--- src/rtl/pipe_stall_ctrl.sv ---
// Stall/redirect consumer: owns PC, IF/ID and the ID/EX control field, applies
// hazard stalls and taken-branch squashes, and keeps stall/flush statistics.
module pipe_stall_ctrl #(
  parameter logic [31:0] RESET_PC   = 32'h0000_0000,
  parameter int          CTRL_W     = 10,
  parameter bit          DELAY_SLOT = 1'b0,
  parameter int          MAX_STALL  = 4
) (
  input  logic              clk,
  input  logic              rst_n,
  input  logic              stall,
  input  logic              branch_taken,
  input  logic [31:0]       branch_target,
  input  logic [31:0]       if_instr,
  input  logic [CTRL_W-1:0] id_ctrl,
  output logic [31:0]       pc,
  output logic [31:0]       ifid_instr,
  output logic [31:0]       ifid_pc4,
  output logic [CTRL_W-1:0] idex_ctrl,
  output logic              pc_write,
  output logic              ifid_write,
  output logic              flush,
  output logic [1:0]        state,
  output logic [15:0]       stall_count,
  output logic [15:0]       flush_count,
  output logic              stall_err
);

  typedef enum logic [1:0] {
    ST_RUN   = 2'd0,
    ST_STALL = 2'd1,
    ST_FLUSH = 2'd2
  } state_t;

  // Handshake: stall is a level request from the hazard unit. While it is high
  // this block accepts nothing from fetch or decode; when it is low, fetch and
  // decode are consumed every cycle (there is no separate valid/ready pair).

  localparam logic [3:0]  MAX_RL   = 4'(MAX_STALL);
  localparam logic [31:0] PC_STEP  = 32'd4;
  localparam logic [15:0] CNT_MAX  = 16'hFFFF;
  localparam logic [3:0]  RL_MAX   = 4'hF;

  state_t      state_q;
  logic [3:0]  run_len;
  logic [31:0] pc_plus4;
  logic        squash;

  assign pc_plus4   = pc + PC_STEP;
  assign pc_write   = ~stall;
  assign ifid_write = ~stall;
  assign state      = state_q;
  assign squash     = ~stall & branch_taken & ~DELAY_SLOT;

  always_ff @(posedge clk or negedge rst_n) begin
    if (!rst_n) begin
      pc          <= RESET_PC;
      ifid_instr  <= 32'h0;
      ifid_pc4    <= 32'h0;
      idex_ctrl   <= '0;
      flush       <= 1'b0;
      state_q     <= ST_RUN;
      stall_count <= 16'h0;
      flush_count <= 16'h0;
      stall_err   <= 1'b0;
      run_len     <= 4'h0;
    end else if (stall) begin
      // Hold fetch state, push a bubble; any branch waits to re-resolve.
      idex_ctrl <= '0;
      flush     <= 1'b0;
      state_q   <= ST_STALL;
      if (stall_count != CNT_MAX) stall_count <= stall_count + 16'd1;
      if (run_len != RL_MAX) run_len <= run_len + 4'd1;
      // This edge brings the run length to MAX_STALL+1.
      if (run_len >= MAX_RL) stall_err <= 1'b1;
    end else begin
      run_len   <= 4'h0;
      idex_ctrl <= id_ctrl;
      if (branch_taken) begin
        pc <= branch_target;
        if (squash) begin
          ifid_instr <= 32'h0;
          ifid_pc4   <= 32'h0;
          flush      <= 1'b1;
          state_q    <= ST_FLUSH;
          if (flush_count != CNT_MAX) flush_count <= flush_count + 16'd1;
        end else begin
          ifid_instr <= if_instr;
          ifid_pc4   <= pc_plus4;
          flush      <= 1'b0;
          state_q    <= ST_RUN;
        end
      end else begin
        pc         <= pc_plus4;
        ifid_instr <= if_instr;
        ifid_pc4   <= pc_plus4;
        flush      <= 1'b0;
        state_q    <= ST_RUN;
      end
    end
  end

  // Internal consistency: flush and the FLUSH state always travel together.
  flush_state_a: assert property (@(posedge clk) disable iff (!rst_n)
    flush == (state_q == ST_FLUSH));

  stall_bubble_a: assert property (@(posedge clk) disable iff (!rst_n)
    (state_q == ST_STALL) |-> (idex_ctrl == '0));

endmodule

--- config.mk ---
export PLATFORM = ihp-sg13g2
export DESIGN_NAME = pipe_stall_ctrl
export DESIGN_NICKNAME = d
export VERILOG_FILES = /design/src/rtl/pipe_stall_ctrl.sv
export SDC_FILE = /design/constraint.sdc
export NUM_CORES = 1
export LEC_CHECK = 0
export ABC_AREA = 0
export CORE_MARGIN = 18
export CORE_UTILIZATION = 57
export CTS_BUF_LIST = sg13g2_buf_8
export CTS_CLUSTER_DIAMETER = 80
export DETAILED_ROUTE_END_ITERATION = 7
export DONT_BUFFER_PORTS = 1
export PLACE_DENSITY = 0.81
export SLEW_MARGIN = 5
export SYNTH_ARGS = -nofsm -noshare
export SYNTH_HDL_FRONTEND = slang
export SYNTH_SLANG_ARGS = --single-unit
export TNS_END_PERCENT = 50
--- constraint.sdc ---
create_clock -name clk -period 1.34 [get_ports clk]
set_input_delay 0.067 -clock clk [delete_from_list [all_inputs] [get_ports clk]]
set_output_delay 0.067 -clock clk [all_outputs]
set_load 0.03 [all_outputs]
# Yosys cells after proc, flatten, opt, wreduce, memory -nomap -nowiden
# Cells that the tools add are included.
[classes]
n_bitwise = 2
reduce_logical = 3
eq_ne = 4
addsub = 4
mux = 14
n_lt_le_gt_ge = 1
[ops]
columns = ["cell", "count"]
rows = [
  ["2-to-1 mux 32 bit", 5],
  ["adder 16 x 1 -> 16 bit, second input constant", 2],
  ["adder 32 x 3 -> 32 bit, second input constant", 1],
  ["!= test 16 bit, second input constant", 2],
  ["2-to-1 mux 10 bit", 1],
  ["2-to-1 mux 4 bit", 2],
  ["2-to-1 mux 2 bit", 3],
  ["adder 4 x 1 -> 4 bit, second input constant", 1],
  ["greater-or-equal comparator 4 x 3 -> 1 bit, second input constant", 1],
  ["!= test 4 bit, second input constant", 1],
  ["AND reduction 2 bit", 2],
  ["AND reduction 4 bit", 1],
  ["2-to-1 mux 1 bit", 3],
  ["!= test 2 x 1 -> 1 bit, second input constant", 1],
  ["bitwise AND 1 bit", 1],
  ["NOT 1 bit", 1],
]
[word_totals]
input_bits = 78
regBits = 146
output_inout_bits = 144
elab_cells = 38

# Longest topological paths before layout
# Gate-level depths: netlist of the first run.
[logic_depth]
word_depth = 5
depth_mapped = 8
ltp_nobuf = 5

# Worst setup path before layout of the first run
# OpenSTA, ideal clock, no wires.
[synth_timing]
path_kind = "reg2reg"
startpoint = "register pc[10]"
endpoint = "register ifid_pc4[17]"
t_arrival_ns = 1.364
setup_slack_ns = -0.143
path_stages_with_launch = 7
n_path_buf = 1
setup_ns = 0.119
t_required_ns = 1.221
synth_period_minus_slack_ns = 1.483
cell_sequence = "dfrbpq_1 -> buf_8 -> nand4_1 -> nor4_2 -> and4_2 -> mux2_1 -> a21o_1"
[synth_between]
elab_chain_len = 3
[synth_lines]
columns = ["element", "line_no", "rtl"]
rows = [
  ["from (decl)", "16", "output logic [31:0] pc,"],
  ["from (signal assigned)", "80", "pc <= branch_target;"],
  ["from (signal assigned)", "94", "pc <= pc_plus4;"],
  ["adder 32 x 3 -> 32 bit (*)", "49", "assign pc_plus4 = pc + PC_STEP;"],
  ["2-to-1 mux 32 bit", "81", "if (squash) begin"],
  ["2-to-1 mux 32 bit (*)", "79", "if (branch_taken) begin"],
  ["to (signal assigned)", "89", "ifid_pc4 <= pc_plus4;"],
  ["to (signal assigned)", "96", "ifid_pc4 <= pc_plus4;"],
  ["to (decl)", "18", "output logic [31:0] ifid_pc4,"],
]
# Every way passes the cells marked *; elsewhere a longest branch is shown, timed or not.
# A chain may end at the register's enable or synchronous reset.

# Worst setup path in the final report of the first run
[layout_timing]
startpoint = "register pc[20]"
endpoint = "register pc[28]"
[layout_between]
elab_chain_len = 2
[layout_lines]
columns = ["element", "line_no"]
rows = [
  ["adder 32 x 3 -> 32 bit", "49"],
  ["2-to-1 mux 32 bit", "79"],
]
# No other way between the ends.

==> summary.md, run 1 <==
| Metric | Value |
|---|---|
| Die area | approximately 34000 µm² |
| Max Root-Sink Buffers | 3 |
| Antenna cell count | 0 |
| CP required | around 1.5 ns |
| CTS clk-pin slew, worst paths | roughly 0.03 ns |
| Worst skew pair latency | 0.30 ns |
| Area occupied by multi-input gates | between 4000 and 5000 µm² |
| Layout cell share with drive strength beyond 1 | 0.0970 |
| Setup Skew | 0.00704 ns |
| Synth cell count leaders | dfrbpq_1 (145), a22oi_1 (56), nand3_1 (51) |
| Antenna violations before repair | 0 |
| Vias | approximately 6400 |
| Worst-margin pin slew | 0.309 ns |
| Starting Density | 0.588 |
| Initial DRC Count | slightly below 600 |
| Maxcap violations | 0 |
| Final Hold Viols | slightly below 100 |
| Sequential fraction of the synthesis area | 0.573 |
| Number of distinct library cells after synthesis | 35 |
| Setup TNS | 0 ns |
| CTS tree | built |
| Max-fanout violation count | 1 |
| Storage cell area | 7120 µm² |
| Post-synth net total | about 750 |
| Total gr overflow | 0 |
| First-pass GRT wire length | about 48000 µm |
| YS warnings | 1 |
| Combinational share of power | 0.128 |
| Internal power | approximately 10000 µW |
| Tot GR Track Use | 0.129 |
| Synth Register Bits | about 150 |
| Final setup violation count | 0 |
| Die extent in y | roughly 180 µm |
| Final GP Congestion | 0.561 |
| Yosys top cell by area | dfrbpq_1 |
| FMAX | between 0.7 and 0.8 GHz |
| Final Util | 0.770 |
| Largest net degree at the start of global routing | ~150 |
| Synthesized instance count | around 670 |
| HP Class | in -> async |
| Vias in the first global route | ~6100 |
| Core area | between 20000 and 25000 µm² |
| Clk Tree Root Cell | buf_8 |
| WHS | -0.124 ns |
| Status | finished with violations |
| Area delta synth->final | 31.1% |
| Flop pwr share | 0.548 |
| WL/cell | 35.3 µm |
| Crit path time final | between 1 and 1.5 ns |
| Critical path type | reg -> reg |
| Site Rows | 38 |
| Top_reg_cell synth | dfrbpq_1 |
| Slew headroom | 0.877 |
| Crit. End Element | register |
| Filler cell count | 774 |
| Placed cell count | approximately 710 |
| Clk pwr share | 0.324 |
| Post-Syn Area | 12400 µm² |
| Critical-path maximum fanout | 8 |
| Layout Cells excl Fill | ~940 |
| I/O Pins | between 200 and 250 |
| CTS Buf Count | 49 |
| Fin crit share | 0.963 |
| CP Launch Type | register |
| PD cells | 785 nW/µm² |
| Syn Area/Cell | approximately 18 µm² |
| Worst ir drop on vdd | 0.0121 V |
| Htree depth | 5 |
| Switching share of total power | 0.224 |
| Unrepaired setup endpoints after global routing | true |
| Hold_buf cts | roughly 140 |
| CP arrival | 1.47 ns |
| TAP cells | 0 |
| Via density | a little under 7 |
| Most common cell in the netlist | dfrbpq_1 |
| IO buf count | 0 |
| Die W | 183 µm |
| First-pass DRT Iterations | 4 |
| Final Slew Violations | 0 |
| Final HPWL from detailed placement | 19400 µm |
| CTS Sinks | around 150 |
| Leakage | roughly 0.46 µW |
| Detailed Route WL | about 33000 µm |
| Psw | between 2000 and 3000 µW |
| Yosys top cell area share | 0.573 |
| Synth top area cells | dfrbpq_1 (57%), a22oi_1 (4.9%), nand3_1 (3.7%) |
| DRC violations left | 0 |
| Failing checks | hold timing, fanout limit |
| DRT antenna net count | 0 |
| Layout Nets | approximately 1000 |
-- power groups by stage --
stage	Sequential [µW]	Clock, µW	Combinational [µW]
final	7000	4140	1630
after global routing	7030	4370	1760
after CTS	6990	4130	1570
after detailed placement	7030	0	1230
after global placement	7010	0	1190
after floorplan	7310	0	671
-- metal layers --
layer   routed length [µm]  global-route usage  vias up  share of wire
Metal5                   7                   0        -        0.00021
Metal4                2340              0.0108        2          0.071
Metal3               12900               0.175      338           0.39
Metal2               17900               0.352     3108           0.54
Metal1                   -                   -     2987              -
-- metrics by stage --
| stage | worst slack, ns | cell area [µm²] | power (µW) |
|---|---|---|---|
| floorplan | -0.107 | 12400 | 7980 |
| global placement | 0.0520 | 12500 | 8200 |
| detailed placement | 0.00577 | 12500 | 8260 |
| CTS | 0.00177 | 16100 | 12700 |
| global route | -0.0491 | 16300 | 13200 |
| finish | 0.0490 | 16300 | 12800 |
-- repair_timing --
| item | 4_1_cts | 5_1_grt |
|---|---|---|
| endpoints found under the setup margin | 2 | 37 |
| pin swaps | 2 | 12 |
| gates resized for setup | 1 | 15 |
| cloned | 0 | 0 |
| endpoints found under the hold margin | 184 | 93 |
| setup buffers | 1 | 10 |
-- placed cells by master, fill, tap and decap left out, drive strengths merged --
cell type / instances
inv: 65
xor2: 10
nand3b: 12
buf: 160
nand4: 21
nand2: 42
nand3: 51
and2: 11
nor2: 28
a22oi: 56
and3: 3
or3: 14
dlygate4sd3: 141
or4: 2
nor3: 18
nor2b: 17
nor4: 6
or2: 4
and4: 7
dlygate4sd2: 1
a21oi: 22
mux2: 10
xnor2: 26
dfrbpq: 145
a221oi: 5
o21ai: 35
a21o: 6
nand2b: 20
-- layout make-up --
cell class              instances  area share
flip-flops and latches        145       0.438
clock inverters                15     0.00502
multi-input cells             426       0.273
repair buffers                253       0.195
clock buffers                  49      0.0711
inverters                      50      0.0167
-- worst max-delay path, cell delays in order (launching register included) --
cell	delay, ns
dfrbpq_1	0.18
buf_2	0.16
and3_1	0.21
nand2_1	0.12
nor4_2	0.24
or3_1	0.13
and4_1	0.14
-- state kept, by name, indices dropped and copies added (netlist names) --
name         cells
run_len          4
state            1
ifid_instr      32
flush            1
pc              32
flush_count     16
stall_count     16
stall_err        1
idex_ctrl       10
ifid_pc4        32
-- cells by family after synthesis --
| family | after synthesis | share of synthesized area |
|---|---|---|
| muxes | 10 | 0.0146 |
| and+or+nand+nor | 256 | 0.196 |
| DFF | 145 | 0.573 |
| buffers and inverters | 103 | 0.0713 |
| AOI/OAI and AO/OA | 124 | 0.103 |
| xor gates and xnor gates | 36 | 0.0421 |
-- path summary, 6_finish.rpt --
check	startpoint	slack [ns]	cells after the start	to
setup / recovery	pc[20]$_DFFE_PN0N_	0.05	6	pc[28]$_DFFE_PN0N_
hold / removal	rst_n	-0.12	0	flush_count[10]$_DFFE_PN0P_
setup reg to reg	pc[20]$_DFFE_PN0N_	0.05	6	pc[28]$_DFFE_PN0N_
hold reg to reg	pc[11]$_DFFE_PN0N_	0.33	2	pc[11]$_DFFE_PN0N_
max in group asynchronous	rst_n	1.29	0	pc[24]$_DFFE_PN0N_
min in group clk	stall	-0.01	2	pc[24]$_DFFE_PN0N_
Note: power is estimated with default switching activity, not from simulation.
==> inputs of run 2 (changes only) <==
--- a/config.mk
+++ b/config.mk
@@ -12,6 +12,7 @@
 export CTS_CLUSTER_DIAMETER = 80
 export DETAILED_ROUTE_END_ITERATION = 7
 export DONT_BUFFER_PORTS = 1
+export GPL_TIMING_DRIVEN = 0
 export PLACE_DENSITY = 0.81
 export SLEW_MARGIN = 5
 export SYNTH_ARGS = -nofsm -noshare
==> run 2 against run 1 <==
  * The run ends with hold timing, fanout limit, setup timing unresolved
  * Sequential power is 7.3% higher
  * Sequential share of layout area up 0.75 points
  * Wire length is 3.9% higher
  * First-iteration DRC count shrank 15%
  * Register-to-register slack lost 0.26 ns
  * Clock skew shrank 0.0017 ns
  * Final area down 1.1%
==> summary.md, run 2 (synthesis results as in run 1) <==
| Metric | Value |
|---|---|
| Status | finished with violations (unchanged) |
| Failing checks | hold timing, fanout limit, setup timing (was hold timing, fanout limit) |
| Most common cell after layout, fill and taps aside | buf_1 (was dlygate4sd3_1) |
| Vias in the first global route | 6006 (was 6148) |
| Layout Nets | 991 (was 1003) |
| PD cells | 799 nW/µm² (was 785 nW/µm²) |
| Vias | 6435 (unchanged) |
| Starting Density | 0.588 (unchanged) |
| Layout cell share with drive strength beyond 1 | 0.160 (was 0.0970) |
| Max-fanout violation count | 1 (unchanged) |
| DRC violations left | 0 (unchanged) |
| FMAX | 0.644 GHz (was 0.775 GHz) |
| Final Hold Viols | 54 (was 99) |
| Final setup violation count | 39 (was 0) |
| Die area | 33700 µm² (unchanged) |
| Via density | 6.95 (was 6.86) |
| Antenna cell count | 0 (unchanged) |
| Fin crit share | 1.16 (was 0.963) |
| Tot GR Track Use | 0.130 (was 0.129) |
| Fin worst setup slack | -0.213 ns (was 0.0490 ns) |
| Die extent in y | 183 µm (unchanged) |
| CP required | 1.52 ns (about the same) |
| Routed wl Metal3 | 13500 µm (was 12900 µm) |
| CTS clk-pin slew, worst paths | 0.03 ns (about the same) |
| CTS Sinks | 145 (unchanged) |
| DR WL Metal4 | 2400 µm (was 2340 µm) |
| Setup Skew | 0.00538 ns (was 0.00704 ns) |
| Top flop regs | ifid_instr: 32 flops, ifid_pc4: 32 flops, pc: 32 flops (unchanged) |
| Antenna violations before repair | 0 (unchanged) |
| Largest net degree at the start of global routing | 67 (was 146) |
| CTS tree | built (unchanged) |
| CP arrival | 1.73 ns (was 1.47 ns) |
| Site Rows | 38 (unchanged) |
| CTS Buf Count | 49 (unchanged) |
| HP Class | in -> async (unchanged) |
| Total power | 12800 µW (about the same) |
| I/O Pins | 222 (unchanged) |
| Core area | 21100 µm² (unchanged) |
| Initial DRC Count | 498 (was 587) |
| Slew headroom | 0.843 (was 0.877) |
| Leakage | 0.464 µW (was 0.458 µW) |
| Commonest cells after routing, fill and taps aside | buf_1 (113), dfrbpq_1 (112), dlygate4sd3_1 (84) (was dlygate4sd3_1 (141), dfrbpq_1 (134), buf_1 (92)) |
| Final Util | 0.762 (was 0.770) |
| Worst ir drop on vdd | 0.0112 V (was 0.0121 V) |
| Total gr overflow | 0 (unchanged) |
| DRT antenna net count | 0 (unchanged) |
| Htree depth | 5 (unchanged) |
| Placed cell count | 707 (was 713) |
| Clk Tree Root Cell | buf_8 (unchanged) |
| Worst-margin pin slew | 0.393 ns (was 0.309 ns) |
| Final Slew Violations | 0 (unchanged) |
| Final HPWL from detailed placement | 22200 µm (was 19400 µm) |
| Detailed Route WL | 34400 µm (was 33100 µm) |
| Worst skew pair latency | 0.30 ns (about the same) |
| First-pass DRT Iterations | 5 (was 4) |
| Die W | 183 µm (unchanged) |
| Filler cell count | 800 (was 774) |
| Area delta synth->final | 29.6% (was 31.1%) |
| Maxcap violations | 0 (unchanged) |
| Critical path type | reg -> reg (unchanged) |
| WL/cell | 37.2 µm (was 35.3 µm) |
| WHS | -0.101 ns (was -0.124 ns) |
| Layout Cells excl Fill | 926 (was 938) |
| TAP cells | 0 (unchanged) |
| Final GP Congestion | 0.556 (was 0.561) |
| Metal2 wire length | 18400 µm (was 17900 µm) |
| Max Root-Sink Buffers | 3 (unchanged) |
| First-pass GRT wire length | 48300 µm (was 48400 µm) |
| Unrepaired setup endpoints after global routing | true (unchanged) |
| Crit path time final | 1.55 ns (was 1.29 ns) |
| Critical-path maximum fanout | 4 (was 8) |
| Crit. End Element | register (unchanged) |
| IO buf count | 0 (unchanged) |
| CP Launch Type | register (unchanged) |
## run 2: changes by cell type in the layout (fill, tap and decap cells not counted), sizes merged
cell / change
dlygate4sd3: -57
buf: +46
dlygate4sd2: -1
## run 2: where the power goes
group	internal, µW	switching (µW)
logic	621	571
registers	6560	947
clock network	2710	1440
total	9890	2960
## run 2: final timing paths
kind | startpoint | end | slack (ns) | cells after the start
min in group clk | stall | pc[2]$_DFFE_PN0N_ | 0.11 | 4
max in group asynchronous | rst_n | idex_ctrl[8]$_DFF_PN0_ | 0.32 | 5
setup reg to reg | pc[2]$_DFFE_PN0N_ | pc[15]$_DFFE_PN0N_ | -0.21 | 10
hold / removal | rst_n | pc[0]$_DFFE_PN0P_ | -0.10 | 0
setup / recovery | pc[2]$_DFFE_PN0N_ | pc[15]$_DFFE_PN0N_ | -0.21 | 10
hold reg to reg | stall_count[12]$_DFFE_PN0P_ | stall_count[12]$_DFFE_PN0P_ | 0.34 | 1
## run 2: cell type report
class | count | area (µm²) | area share
plain buffers | 52 | 648 | 0.0403
clock buffers | 49 | 1160 | 0.0719
clock inverters | 15 | 81.6 | 0.00508
inverters | 50 | 274 | 0.0171
multi-input cells | 426 | 4500 | 0.280
flip-flops and latches | 145 | 7160 | 0.446
repair buffers | 189 | 2240 | 0.140
## run 2: timing repair
item,in CTS,in global routing
setup buffers,28,30
pin swaps,25,33
gates resized for setup,35,29
setup endpoints to repair,53,66
hold buffers,79,5
hold endpoints to repair,112,1
## run 2: stage by stage
stage | area (µm²) | worst slack (ns) | TNS (ns)
final | 16100 | -0.213 | -3.85
after global routing | 16100 | -0.267 | -6.94
after CTS | 15500 | -0.125 | -1.55
after detailed placement | 12700 | -0.514 | -14.34
after global placement | 12400 | -0.375 | -6.45
after floorplan | 12400 | -0.107 | -0.265
## run 2: routing by layer
metal | global-route usage | part of all wire | vias up
Metal1 | - | - | 2960
Metal2 | 0.351 | 0.54 | 3118
Metal3 | 0.179 | 0.39 | 348
Metal4 | 0.0100 | 0.070 | 9
Metal5 | 0 | 0.0012 | -
## run 2: critical path, stage by stage (launching register included)
cell and delay, ns:
dfrbpq_2 0.24, buf_8 0.10, nand4_1 0.11, buf_2 0.12
buf_2 0.08, nor4_2 0.20, buf_2 0.14, buf_2 0.10
nand2_2 0.07, or3_1 0.20, nand3_1 0.07
==> inputs of run 3 (changes only) <==
--- a/config.mk
+++ b/config.mk
@@ -6,6 +6,7 @@
 export NUM_CORES = 1
 export LEC_CHECK = 0
 export ABC_AREA = 0
+export CORE_ASPECT_RATIO = 1.75
 export CORE_MARGIN = 18
 export CORE_UTILIZATION = 57
 export CTS_BUF_LIST = sg13g2_buf_8
==> run 3 against run 2 <==
  * The run still ends with hold timing, fanout limit, setup timing unresolved
  * Critical path type unchanged
  * Largest cell class unchanged
  * Fmax is 4.6% higher
  * Worst hold slack better by 0.0094 ns
  * Clock power hardly changed
==> summary.md, run 3 (synthesis results as in run 1) <==
| Metric | Value |
|---|---|
| WHS | -0.0917 ns (was -0.101 ns) |
| Most common cell after layout, fill and taps aside | dfrbpq_1 (was buf_1) |
| Worst skew pair latency | 0.31 ns (was 0.30 ns) |
| Total gr overflow | 0 (unchanged) |
| Metal2 wire length | 17300 µm (was 18400 µm) |
| Failing checks | hold timing, fanout limit, setup timing (unchanged) |
| Commonest cells after routing, fill and taps aside | dfrbpq_1 (113), buf_1 (96), dlygate4sd3_1 (78) (was buf_1 (113), dfrbpq_1 (112), dlygate4sd3_1 (84)) |
| Layout cell share with drive strength beyond 1 | 0.156 (was 0.160) |
| Tot GR Track Use | 0.130 (about the same) |
| Max-fanout violation count | 1 (unchanged) |
| Layout Nets | 963 (was 991) |
| Clk Tree Root Cell | buf_8 (unchanged) |
| Via density | 7.03 (was 6.95) |
| Vias in the first global route | 5805 (was 6006) |
| Htree depth | 5 (unchanged) |
| First-pass DRT Iterations | 5 (unchanged) |
| Detailed Route WL | 34600 µm (was 34400 µm) |
| Final GP Congestion | 0.563 (was 0.556) |
| Placed cell count | 705 (was 707) |
| Crit path time final | 1.48 ns (was 1.55 ns) |
| CTS Buf Count | 49 (unchanged) |
| Fin crit share | 1.11 (was 1.16) |
| R2R setup slack | -0.14 ns (was -0.21 ns) |
| Leakage | 0.499 µW (was 0.464 µW) |
| Initial DRC Count | 629 (was 498) |
| Final Hold Viols | 91 (was 54) |
| RR Endpoint | ifid_pc4[17]$_DFFE_PN0N_ (was pc[15]$_DFFE_PN0N_) |
| Antenna violations before repair | 0 (unchanged) |
| CTS clk-pin slew, worst paths | 0.03 ns (about the same) |
| Slew headroom | 0.853 (was 0.843) |
| I/O Pins | 222 (unchanged) |
| WL/cell | 38.6 µm (was 37.2 µm) |
| Maxcap violations | 0 (unchanged) |
| FMAX | 0.674 GHz (was 0.644 GHz) |
| Final Slew Violations | 0 (unchanged) |
| CTS tree | built (unchanged) |
| Largest net degree at the start of global routing | 95 (was 67) |
| Site Rows | 51 (was 38) |
| Worst-margin pin slew | 0.368 ns (was 0.393 ns) |
| Die W | 147 µm (was 183 µm) |
| Layout Cells excl Fill | 898 (was 926) |
| Area delta synth->final | 27.1% (was 29.6%) |
| Worst ir drop on vdd | 0.0230 V (was 0.0112 V) |
| R2R depth | 7 (was 10) |
| Critical-path maximum fanout | 3 (was 4) |
| Unrepaired setup endpoints after global routing | true (unchanged) |
| HP Class | in -> async (unchanged) |
| Setup Skew | 0.00879 ns (was 0.00538 ns) |
| Routed wl Metal3 | 13600 µm (was 13500 µm) |
| Antenna cell count | 0 (unchanged) |
| CP arrival | 1.67 ns (was 1.73 ns) |
| Final Util | 0.737 (was 0.762) |
| Filler cell count | 821 (was 800) |
| Core area | 21400 µm² (was 21100 µm²) |
| DR WL Metal4 | 3650 µm (was 2400 µm) |
| Reg2reg start | pc[10]$_DFFE_PN0N_ (was pc[2]$_DFFE_PN0N_) |
| CTS Sinks | 145 (unchanged) |
| Vias | 6313 (was 6435) |
| Starting Density | 0.580 (was 0.588) |
| IO buf count | 0 (unchanged) |
| CP required | 1.52 ns (about the same) |
| DRC violations left | 0 (unchanged) |
| Crit. End Element | register (unchanged) |
| PD cells | 813 nW/µm² (was 799 nW/µm²) |
| CP Launch Type | register (unchanged) |
| Max Root-Sink Buffers | 3 (unchanged) |
| First-pass GRT wire length | 48500 µm (was 48300 µm) |
| Fin worst setup slack | -0.144 ns (was -0.213 ns) |
| Critical path type | reg -> reg (unchanged) |
| Post-route cell area | 15800 µm² (was 16100 µm²) |
| Final HPWL from detailed placement | 23100 µm (was 22200 µm) |
| Die extent in y | 231 µm (was 183 µm) |
| DRT antenna net count | 0 (unchanged) |
| Die area | 34100 µm² (was 33700 µm²) |
| Top flop regs | ifid_instr: 32 flops, ifid_pc4: 32 flops, pc: 32 flops (unchanged) |
| Placed cell areas | 12700 µm² (about the same) |
| TAP cells | 0 (unchanged) |
| Final setup violation count | 39 (unchanged) |
| Status | finished with violations (unchanged) |
## run 3: changes by cell type in the layout (fill, tap and decap cells not counted), moves of 3 or more
cell / before / now
buf_1: 113 / 96
buf_2: 23 / 17
dlygate4sd3_1: 84 / 78
buf_4: 3 / 6
## run 3: final cells by class
class,instances,area [µm²],share of cell area
plain buffers,52,637,0.0404
clock buffers,49,1160,0.0733
clock inverters,15,81.6,0.00518
inverters,50,272,0.0173
multi-input cells,426,4500,0.286
flip-flops and latches,145,7160,0.454
repair buffers,161,1950,0.124
## run 3: worst max-delay path: stages, from the launching register on
cell,delay (ns)
dfrbpq_2,0.25
buf_8,0.10
nand4_1,0.11
buf_2,0.11
nor4_2,0.24
and4_2,0.27
mux2_1,0.19
a21o_1,0.11
## run 3: how the worst max path moves through the flow
| stage | from | to | depth (start not counted) |
|---|---|---|---|
| floorplan | pc[7]$_DFFE_PN0N_ | ifid_pc4[17]$_DFFE_PN0N_ | 6 |
| global placement | pc[9]$_DFFE_PN0N_ | ifid_pc4[17]$_DFFE_PN0N_ | 6 |
| detailed placement | branch_taken | pc[24]$_DFFE_PN0N_ | 10 |
| CTS | pc[2]$_DFFE_PN0N_ | ifid_pc4[17]$_DFFE_PN0N_ | 7 |
| global route | pc[4]$_DFFE_PN0N_ | pc[23]$_DFFE_PN0N_ | 10 |
| finish | pc[10]$_DFFE_PN0N_ | ifid_pc4[17]$_DFFE_PN0N_ | 7 |
## run 3: metrics by stage
stage | worst slack (ns) | power [µW] | hold WS (ns) | setup TNS (ns)
final | -0.144 | 12800 | -0.0917 | -3.10
after detailed placement | -0.447 | 8360 | 0.101 | -13.39
after global routing | -0.222 | 13200 | 0.0315 | -6.31
after CTS | -0.110 | 12600 | 0.0116 | -1.37
after floorplan | -0.107 | 7980 | 0.0992 | -0.265
after global placement | -0.372 | 8270 | 0.0998 | -6.66
## run 3: timing repair
action,CTS,global route
setup endpoints to repair,51,67
hold buffers,77,1
hold endpoints to repair,105,1
setup buffers,25,17
pin swaps,23,23
cloned,0,0
resized for setup,28,27
## run 3: power by group
group,internal [µW],total [µW],switching (µW)
Clock,2710,4170,1460
Sequential,6560,7500,942
Combinational,598,1140,540
Total,9860,12800,2950
## run 3: per-layer routing
| layer | up-vias | share of wire | global-route usage |
|---|---|---|---|
| Metal1 | 2907 | - | - |
| Metal4 | 8 | 0.11 | 0.0268 |
| Metal3 | 406 | 0.39 | 0.171 |
| Metal2 | 2992 | 0.50 | 0.345 |
| Metal5 | - | 0.0017 | 0 |
